## src/rtl/cc_mpc_sequencer.sv

```systemverilog
// Microprogram sequencer: owns the MPC, the PSR condition flags and the
// RUN/WAIT/HALT control that stalls on data memory and stops at HALT_ADDRESS.
module cc_mpc_sequencer #(
  parameter int DATAWIDTH_BUS = 11,
  parameter int DATAWIDTH_MUX_SELECTION = 2,
  parameter logic [DATAWIDTH_BUS-1:0] HALT_ADDRESS = 11'h7FF
) (
  input  logic                               CC_MPC_CLOCK_50,
  input  logic                               CC_MPC_RESET_InLow,
  input  logic [DATAWIDTH_BUS-1:0]           CC_MPC_Address_InBUS,
  input  logic [2:0]                         CC_MPC_Cond_InBUS,
  input  logic                               CC_MPC_IR13_In,
  input  logic [3:0]                         CC_MPC_Flags_InBUS,
  input  logic                               CC_MPC_SetCC_In,
  input  logic                               CC_MPC_MemReq_In,
  input  logic                               CC_MPC_MemAck_In,
  output logic [DATAWIDTH_BUS-1:0]           CC_MPC_Address_OutBUS,
  output logic [DATAWIDTH_BUS-1:0]           CC_MPC_Next_OutBUS,
  output logic [DATAWIDTH_MUX_SELECTION-1:0] CC_MPC_Selection_OutBUS,
  output logic [3:0]                         CC_MPC_PSR_OutBUS,
  output logic                               CC_MPC_Wait_Out,
  output logic                               CC_MPC_Halt_Out
);

  typedef enum logic [1:0] {
    RUN  = 2'd0,
    WAIT = 2'd1,
    HALT = 2'd2
  } seqState_t;

  localparam logic [DATAWIDTH_MUX_SELECTION-1:0] SEL_NEXT   = DATAWIDTH_MUX_SELECTION'(0);
  localparam logic [DATAWIDTH_MUX_SELECTION-1:0] SEL_JUMP   = DATAWIDTH_MUX_SELECTION'(1);
  localparam logic [DATAWIDTH_MUX_SELECTION-1:0] SEL_DECODE = DATAWIDTH_MUX_SELECTION'(2);

  seqState_t stateReg, stateNext;
  logic [DATAWIDTH_BUS-1:0] mpcReg;
  logic [3:0] psrReg;
  logic advance;
  logic loadsHalt;

  assign loadsHalt = (CC_MPC_Address_InBUS == HALT_ADDRESS);

  // Branch conditions test the registered PSR so a jump after a SetCC word sees its flags.
  always_comb begin
    CC_MPC_Selection_OutBUS = SEL_NEXT;
    case (CC_MPC_Cond_InBUS)
      3'd1: if (psrReg[3]) CC_MPC_Selection_OutBUS = SEL_JUMP;
      3'd2: if (psrReg[2]) CC_MPC_Selection_OutBUS = SEL_JUMP;
      3'd3: if (psrReg[1]) CC_MPC_Selection_OutBUS = SEL_JUMP;
      3'd4: if (psrReg[0]) CC_MPC_Selection_OutBUS = SEL_JUMP;
      3'd5: if (CC_MPC_IR13_In) CC_MPC_Selection_OutBUS = SEL_JUMP;
      3'd6: CC_MPC_Selection_OutBUS = SEL_JUMP;
      3'd7: CC_MPC_Selection_OutBUS = SEL_DECODE;
      default: CC_MPC_Selection_OutBUS = SEL_NEXT;
    endcase
  end

  always_comb begin
    stateNext = stateReg;
    advance = 1'b0;
    case (stateReg)
      RUN: begin
        if (CC_MPC_MemReq_In && !CC_MPC_MemAck_In) begin
          stateNext = WAIT;
        end else begin
          advance = 1'b1;
          stateNext = loadsHalt ? HALT : RUN;
        end
      end
      WAIT: begin
        if (CC_MPC_MemAck_In) begin
          advance = 1'b1;
          stateNext = loadsHalt ? HALT : RUN;
        end
      end
      HALT: stateNext = HALT;
      default: stateNext = RUN;
    endcase
  end

  always_ff @(posedge CC_MPC_CLOCK_50) begin
    if (!CC_MPC_RESET_InLow) begin
      stateReg <= RUN;
      mpcReg   <= '0;
      psrReg   <= '0;
    end else begin
      stateReg <= stateNext;
      if (advance) begin
        mpcReg <= CC_MPC_Address_InBUS;
        if (CC_MPC_SetCC_In) psrReg <= CC_MPC_Flags_InBUS;
      end
    end
  end

  assign CC_MPC_Address_OutBUS = mpcReg;
  assign CC_MPC_Next_OutBUS    = mpcReg + DATAWIDTH_BUS'(1);
  assign CC_MPC_PSR_OutBUS     = psrReg;
  assign CC_MPC_Wait_Out       = (stateReg == WAIT);
  assign CC_MPC_Halt_Out       = (stateReg == HALT);

endmodule

```

## config.mk

```make
export PLATFORM = ihp-sg13g2
export DESIGN_NAME = cc_mpc_sequencer
export DESIGN_NICKNAME = d
export VERILOG_FILES = /design/src/rtl/cc_mpc_sequencer.sv
export SDC_FILE = /design/constraint.sdc
export NUM_CORES = 1
export LEC_CHECK = 0
export BUFFER_PORTS_ARGS = -buffer_cell sg13g2_buf_1
export CORE_AREA = 25 25 88 91
export CTS_CLUSTER_DIAMETER = 200
export DETAILED_ROUTE_END_ITERATION = 8
export DIE_AREA = 0 0 113 116
export GPL_ROUTABILITY_DRIVEN = 0
export PLACE_DENSITY = 0.79
export RECOVER_POWER = 100
export SYNTH_ARGS = -nofsm -noshare
export SYNTH_HDL_FRONTEND = slang
export SYNTH_SLANG_ARGS = --single-unit
```

## constraint.sdc

```tcl
create_clock -name CC_MPC_CLOCK_50 -period 2.22 [get_ports CC_MPC_CLOCK_50]
set_input_delay 0.222 -clock CC_MPC_CLOCK_50 [delete_from_list [all_inputs] [get_ports CC_MPC_CLOCK_50]]
set_output_delay 0.222 -clock CC_MPC_CLOCK_50 [all_outputs]
set_load 0.02 [all_outputs]
```

==> metrics, run 1 <==
status finished clean; Hold Path Class in2reg; Mean Syn Cell Area roughly 17 sq um; vias in the first global route between 900 and 1000; Antenna Nets Post-Route 0; Hold Startpoint CC_MPC_Flags_InBUS[1]; synth unique cells 24; slowest stage cell, crit path dfrbpq_1; Clock Pin Slew Worst Setup and Hold Paths about 0.050 ns; Buf/Inv on CP 1; crit share post-route 66.40%; H-Tree Depth 2; cells after synthesis about 100; Clock Skew about 0.002 ns; later-pin clock latency in the skew report 0.17 ns; setup TNS 0 ns; initial antenna violation count 0; initial core utilization 44.66%; antenna cells 0; cells along the critical path nand4_1 > nor2_1 > nand3_1 > xnor2_1 > buf_1; RSZ-0062 raised after global routing no; critical path data arrival time 1.25 ns; Internal Power between 0.5 and 0.6 mW; drc violations 0; Clk network pwr share 17.5%; Resize count post-CTS 0; clock sink count 17; multi-input combinational cell area between 800 and 900 sq um; Finished Layout Cells 180; Cell Rows 17; # fillers roughly 250; CTS Buffer Depth 2; Setup CP Type reg2out; Seq/Total Area, Yosys a little under half; Final Hold Viols 0; via count around 890; core area ~4000 sq um; commonest non-fill, non-tap cells in the layout buf_1 (56), dfrbpq_1 (17), tiehi (17); Slew Limit Fails 0; die width between 100 and 150 um; Hold-fix buffers, CTS 0; TritonRoute pass-1 iters 4; CP Launch Type flop; pwr/cell area roughly 290 nW/um^2; sequential share of power 67.3%; n_taps 0; delay-heaviest family, CP simple AND/OR/NAND/NOR gates; crit path max fanout 7; sw power ~0.14 mW; CP Capture Type primary output; ys flop type dfrbpq_1; Metal4 Use GR 0%; GRT Resource Usage Total 4.446%; Switching Share roughly a fifth; Post-CTS Setup Repair Bufs 0; root buf cell buf_2; pin count of the biggest net entering global routing 9; Data required, critical path about 2.0 ns; Rel. slew slack a little under nine tenths; CP max stage delay 0.27 ns; Seq cells post-synth 17; detailed router's first-iteration violation count 53; maximum vdd drop between 4000 and 5000 uV; synthesized area ~1800 sq um; P&R area growth vs syn 29.48%; Metal3 usage roughly 5.5%; Final min period between 1 and 1.5 ns; first-pass GRT wire length ~6300 um; GR peak layer Metal2; GRT Metal2 Usage around an eighth; global route overflow 0; measured slew at the worst slew-check pin about 0.37 ns; endpoints failing setup 0; TritonCTS clock tree done; CTS Buf Count 5; Fmax between 0.6 and 0.7 GHz; total I/O pin count 54; commonest non-fill, non-tap cell in the layout buf_1; Die Y roughly 120 um; Final nets ~200; leakage power roughly 110 nW; YS warnings 1; final WL 4258 um; HPWL after DPL approximately 3700 um; die area about 13000 sq um; drt via density about 5; Reg area 832.8 sq um; DR WL/cell 23.66 um; worst r2r src stateReg[0]$_SDFFE_PN0P_; share of layout cells above drive strength 1 under 10%; Comb pwr share approximately 15%; PortBufs 53; Cells after DPL 172; number of max-cap violations 0; max-fanout violation count 0; Critical Path Start CC_MPC_Address_OutBUS[0]$_SDFFE_PN0P_
through the flow:
step / setup slack, ns / utilization, % / power [mW] / instance area [sq um] / hold WS (ns)
detailed placement: 0.9497 / 56.56 / 0.5556 / 2268 / 0.2972
floorplan: 1.081 / - / 0.5162 / 1907 / 0.2834
global route: 0.6176 / 57.83 / 0.6929 / 2319 / 0.1947
CTS: 0.7444 / 58.10 / 0.6693 / 2330 / 0.2028
finish: 0.7459 / 57.83 / 0.6636 / 2319 / 0.2105
global placement: 0.9770 / 56.56 / 0.5528 / 2268 / 0.2882
final timing paths:
kind	to	slack (ns)	cells after the start
worst max-delay path	CC_MPC_Next_OutBUS[7]	0.75	5
worst min-delay path	CC_MPC_PSR_OutBUS[1]$_SDFFE_PN0P_	0.21	3
worst max register to register	CC_MPC_Address_OutBUS[7]$_SDFFE_PN0P_	1.01	5
worst min register to register	CC_MPC_PSR_OutBUS[0]$_SDFFE_PN0P_	0.31	2
sequential cells by signal (all words and copies together) (netlist names):
name,count
CC_MPC_PSR_OutBUS,4
CC_MPC_Address_OutBUS,11
stateReg,2
Yosys cell counts (all sizes together) (2+ instances only):
master	n	area, sq um
a21oi	2	18.14
and2	11	99.79
nand4	5	54.43
nand3	7	63.50
xor2	3	43.55
inv	6	32.66
dfrbpq	17	832.8
xnor2	7	101.6
buf	4	45.36
mux2	12	219.5
nor2b	3	27.22
o21ai	6	54.43
nor2	6	54.43
a221oi	2	29.03
nand2	7	50.80
power groups by stage:
stage | registers, mW | clock network (mW) | logic, mW
2_1_floorplan | 0.460 | 0 | 0.0567
3_3_place_gp | 0.451 | 0 | 0.102
3_5_place_dp | 0.453 | 0 | 0.103
4_1_cts | 0.446 | 0.120 | 0.103
5_1_grt | 0.447 | 0.134 | 0.111
6_report | 0.446 | 0.116 | 0.101
metal layers:
layer / part of all wire (%) / wire, um / vias to the layer above
Metal3: 35 / 1500 / 7
Metal1: - / - / 500
Metal5: 0 / 0 / -
Metal2: 64 / 2737 / 382
Metal4: 0.47 / 20 / 0
logic make-up (layout without fill, tap and decap cells):
family          after synthesis  after routing  share of synthesized area (%)
other cells                   1             17                         0.4053
simple gates                 44             44                          22.70
flops                        17             17                          46.50
compound gates               10             10                          5.674
buf+inv                      10             70                          4.357
xor+xnor                     10             10                          8.105
mux                          12             12                          12.26
worst register-to-register path: cells and delay by family (launching register included):
kind | cells | stage delay, ns
flops | 1 | 0.22
mux | 1 | 0.21
buf+inv | 1 | 0.27
compound gates | 1 | 0.24
simple gates | 2 | 0.15
area by class of cell:
type	instances	share of cell area [%]
inverters	6	1.408
multi-input cells	76	37.17
repair buffers	56	17.53
clock buffers	5	1.956
tie cells	17	5.321
flip-flops and latches	17	35.92
clock inverters	3	0.7042
(Power assumes the default switching activity.)
==> run 2, diff against run 1 <==
==> constraint.sdc (replaced) <==
create_clock -name CC_MPC_CLOCK_50 -period 1.39 [get_ports CC_MPC_CLOCK_50]
set_input_delay 0.139 -clock CC_MPC_CLOCK_50 [delete_from_list [all_inputs] [get_ports CC_MPC_CLOCK_50]]
set_output_delay 0.139 -clock CC_MPC_CLOCK_50 [all_outputs]
set_load 0.02 [all_outputs]
==> metrics, run 2 (same netlist as run 1, synthesis figures left out) <==
status finished clean; commonest non-fill, non-tap cells in the layout buf_1 (58), dfrbpq_1 (17), tiehi (17); CP Launch Type flop; maximum vdd drop ~4000 uV; number of max-cap violations 0; clock sink count 17; Final Hold Viols 0; antenna cells 0; CTS Buf Count 5; detailed router's first-iteration violation count 47; Clock Skew ~0.011 ns; Rel. slew slack a little under nine tenths; Clock Pin Slew Worst Setup and Hold Paths roughly 0.060 ns; Cell Rows 17; WL Metal4 around 80 um; Hold Path Class in2reg; RSZ-0062 raised after global routing no; vias in the first global route about 930; Setup CP Type reg2out; Cells after DPL 173; P&R area growth vs syn 31.51%; endpoints failing setup 0; Reg area 832.8 sq um; initial core utilization approximately 45%; crit share post-route 90.25%; leakage power between 100 and 150 nW; drc violations 0; Die Y about 120 um; pwr/cell area between 400 and 500 nW/um^2; Final min period between 1 and 1.5 ns; n_taps 0; CTS Buffer Depth 2; pin count of the biggest net entering global routing 9; # fillers between 200 and 250; max-fanout violation count 0; die area around 13000 sq um; measured slew at the worst slew-check pin 0.3733 ns; die width 113 um; TritonCTS clock tree done; Post-CTS Setup Repair Bufs 0; WL Metal2 2964 um; PortBufs 53; setup TNS 0 ns; Fmax between 0.7 and 0.8 GHz; Slew Limit Fails 0; via count around 940; max reg flops 11; crit path max fanout 6; Final nets between 200 and 250; critical path data arrival time roughly 1.1 ns; H-Tree Depth 2; Metal3 WL post-DR roughly 1500 um; total I/O pin count 54; area post-placement roughly 2300 sq um; share of layout cells above drive strength 1 approximately 4.9%; later-pin clock latency in the skew report about 0.19 ns; HPWL after DPL a little under 4000 um; Resize count post-CTS 0; Hold-fix buffers, CTS 0; final WL around 4500 um; core area 4010 sq um; root buf cell buf_2; Antenna Nets Post-Route 0; DR WL/cell between 20 and 25 um; Final Cell Area approximately 2400 sq um; Finished Layout Cells between 150 and 200; TritonRoute pass-1 iters 4; first-pass GRT wire length ~6700 um; Data required, critical path 1.25 ns; global route overflow 0; multi-input combinational cell area 869.1 sq um; GRT Resource Usage Total a little under 5%; commonest non-fill, non-tap cell in the layout buf_1; CP Capture Type primary output; initial antenna violation count 0; drt via density slightly above 5
-- run 2: cell types whose count changed in the layout (fill, tap and decap cells not counted), sizes merged --
cell / previous run / this run
buf: 61 / 64
-- run 2: power by group --
| group | internal, mW | switching [mW] |
|---|---|---|
| combinational | 0.0701 | 0.0950 |
| clock | 0.0781 | 0.116 |
| sequential | 0.691 | 0.0217 |
| total | 0.839 | 0.233 |
-- run 2: path summary, 6_finish.rpt --
path                                         startpoint                               endpoint  slack, ns  depth (start not counted)
setup / recovery  CC_MPC_Address_OutBUS[1]$_SDFFE_PN0P_                  CC_MPC_Next_OutBUS[7]       0.14                          6
hold / removal                    CC_MPC_Flags_InBUS[3]      CC_MPC_PSR_OutBUS[3]$_SDFFE_PN0P_       0.11                          3
setup reg to reg               stateReg[0]$_SDFFE_PN0P_  CC_MPC_Address_OutBUS[4]$_SDFFE_PN0P_       0.32                          5
hold reg to reg       CC_MPC_PSR_OutBUS[3]$_SDFFE_PN0P_      CC_MPC_PSR_OutBUS[3]$_SDFFE_PN0P_       0.32                          2
-- run 2: routing by layer --
layer / part of all wire (%) / GRT usage [%]
Metal2: 66 / 14.87
Metal3: 33 / 5.795
Metal4: 1.7 / 0
Metal5: 0 / 0
-- run 2: final cells by class --
class / count / share of cell area [%]
tie: 17 / 5.239
clock inverter: 3 / 0.6934
multi-input combinational: 76 / 36.90
sequential: 17 / 35.36
inverter: 6 / 1.387
timing repair buffer: 59 / 18.49
clock buffer: 5 / 1.926
-- run 2: worst max-delay path, stage by stage (launching register included) --
cell	delay [ns]
dfrbpq_1	0.26
nand4_1	0.14
buf_4	0.12
nor2_2	0.08
nand3_1	0.11
xnor2_1	0.11
buf_1	0.12
-- run 2: per-stage QoR --
| step | hold slack [ns] | power, mW | worst slack, ns | util, % |
|---|---|---|---|---|
| after floorplan | 0.2004 | 0.8244 | 0.3341 | - |
| after global routing | 0.1016 | 1.115 | 0.01122 | 58.73 |
| after detailed placement | 0.2972 | 0.8891 | 0.2301 | 56.74 |
| after CTS | 0.09964 | 1.076 | 0.006570 | 58.28 |
| after global placement | 0.2914 | 0.8831 | 0.2735 | 56.74 |
| final | 0.1072 | 1.072 | 0.1355 | 58.73 |
==> run 3, diff against run 2 <==
--- a/config.mk
+++ b/config.mk
@@ -5,7 +5,7 @@
 export SDC_FILE = /design/constraint.sdc
 export NUM_CORES = 1
 export LEC_CHECK = 0
-export BUFFER_PORTS_ARGS = -buffer_cell sg13g2_buf_1
+export BUFFER_PORTS_ARGS = -buffer_cell sg13g2_buf_2
 export CORE_AREA = 25 25 88 91
 export CTS_CLUSTER_DIAMETER = 200
 export DETAILED_ROUTE_END_ITERATION = 8
==> constraint.sdc (replaced) <==
create_clock -name CC_MPC_CLOCK_50 -period 1.39 [get_ports CC_MPC_CLOCK_50]
set_input_delay 0.139 -clock CC_MPC_CLOCK_50 [delete_from_list [all_inputs] [get_ports CC_MPC_CLOCK_50]]
set_output_delay 0.139 -clock CC_MPC_CLOCK_50 [all_outputs]
set_load 0.01 [all_outputs]
==> metrics, run 3 (same netlist as run 1, synthesis figures left out) <==
status finished clean; H-Tree Depth 2; leakage power 107.6 nW; RSZ-0062 raised after global routing no; detailed router's first-iteration violation count 45; Die Y approximately 120 um; antenna cells 0; max-fanout violation count 0; CP Capture Type primary output; drt via density 5.131; pwr/cell area 438.5 nW/um^2; global route overflow 0; crit share post-route about nine tenths; via count ~940; Setup CP Type reg2out; Critical Path Start CC_MPC_Address_OutBUS[0]$_SDFFE_PN0P_; pre-CTS setup slack around 0.26 ns; Final min period 1.250 ns; maximum vdd drop approximately 3800 uV; max reg flops 11; core area between 4000 and 5000 sq um; drc violations 0; clock sink count 17; die width about 110 um; worst r2r src stateReg[0]$_SDFFE_PN0P_; slowest stage cell, crit path dfrbpq_1; CTS Buf Count 5; total I/O pin count 54; WL Metal2 2805 um; n_taps 0; HPWL after DPL approximately 3800 um; initial core utilization between 40% and 50%; TritonCTS clock tree done; root buf cell buf_2; number of max-cap violations 0; crit path max fanout 7; GRT Resource Usage Total under 10%; first-pass GRT wire length approximately 6600 um; CP Launch Type flop; setup TNS 0 ns; TritonRoute pass-1 iters 4; critical path data arrival time around 1.1 ns; Cell Rows 17; Final nets about 200; Slew Limit Fails 0; R2R Path End CC_MPC_Address_OutBUS[9]$_SDFFE_PN0P_; Clock Skew roughly 0.0028 ns; die area about 13000 sq um; commonest non-fill, non-tap cells in the layout buf_1 (32), buf_2 (31), dfrbpq_1 (17), tiehi (17); share of layout cells above drive strength 1 a little under a fifth; area post-placement between 2000 and 2500 sq um; Finished Layout Cells about 180; later-pin clock latency in the skew report ~0.18 ns; Cells after DPL ~170; fin util 59.91%; commonest non-fill, non-tap cell in the layout buf_1; initial antenna violation count 0; P&R area growth vs syn 34.14%; Metal3 WL post-DR approximately 1500 um; PortBufs between 50 and 60; Antenna Nets Post-Route 0; Data required, critical path between 1 and 1.5 ns; r2r worst-path depth 5; Hold Path Class in2reg; Final Cell Area 2402 sq um; critical path endpoint CC_MPC_Next_OutBUS[7]; Tot Pwr 1.053 mW; WL Metal4 around 87 um; CTS Buffer Depth 2; measured slew at the worst slew-check pin 0.3484 ns; Rel. slew slack a little under nine tenths; endpoints failing setup 0; Hold-fix buffers, CTS 0; Fmax roughly 0.80 GHz; DR WL/cell about 24 um; pin count of the biggest net entering global routing 9; Final WS setup roughly 0.14 ns; Final Hold Viols 0; Post-CTS Setup Repair Bufs 0; Resize count post-CTS 0; WHS around 0.12 ns; cells along the critical path nand4_1 > buf_4 > nor2_2 > nand3_1 > xnor2_1 > buf_1; Clock Pin Slew Worst Setup and Hold Paths approximately 0.060 ns; CP max stage delay 0.26 ns; R2R Setup Slk 0.36 ns; final WL roughly 4400 um; vias in the first global route 930
## run 3: changes by cell type in the layout (fill, tap and decap cells not counted)
cell,change
buf_1,-26
buf_2,+26
## run 3: area by class of cell
class	instances	area [sq um]
Inverter	6	32.66
Clock inverter	3	16.33
Tie cell	17	123.4
Fill cell	239	1608
Clock buffer	5	45.36
Sequential cell	17	832.8
Multi-Input combinational cell	76	869.1
Timing Repair Buffer	59	482.6
## run 3: report_power, final
part	internal, mW	switching (mW)	total (mW)
combinational	0.0774	0.0745	0.152
clock	0.0779	0.111	0.189
sequential	0.691	0.0212	0.713
total	0.847	0.207	1.05
## run 3: how the worst min path moves through the flow
stage                                            from                                end  slack (ns)  depth (start not counted)
floorplan                            CC_MPC_MemAck_In           stateReg[0]$_SDFFE_PN0P_        0.20                          1
global placement    CC_MPC_PSR_OutBUS[2]$_SDFFE_PN0P_  CC_MPC_PSR_OutBUS[2]$_SDFFE_PN0P_        0.29                          2
detailed placement  CC_MPC_PSR_OutBUS[3]$_SDFFE_PN0P_  CC_MPC_PSR_OutBUS[3]$_SDFFE_PN0P_        0.30                          2
CTS                                  CC_MPC_MemAck_In           stateReg[0]$_SDFFE_PN0P_        0.11                          2
global route                    CC_MPC_Flags_InBUS[0]  CC_MPC_PSR_OutBUS[0]$_SDFFE_PN0P_        0.10                          3
finish                          CC_MPC_Flags_InBUS[0]  CC_MPC_PSR_OutBUS[0]$_SDFFE_PN0P_        0.12                          3
## run 3: worst max-delay path: cells and delay by family (launching register included)
family,cells,cell delay (ns)
and+or+nand+nor,3,0.33
buffers and inverters,2,0.21
xor gates and xnor gates,1,0.12
DFF,1,0.26
## run 3: per-layer routing
| metal | up-vias | global-route usage [%] | share of wire [%] |
|---|---|---|---|
| Metal3 | 11 | 5.851 | 35 |
| Metal5 | - | 0 | 0 |
| Metal4 | 0 | 0 | 2.0 |
| Metal2 | 420 | 13.92 | 63 |
| Metal1 | 508 | - | - |
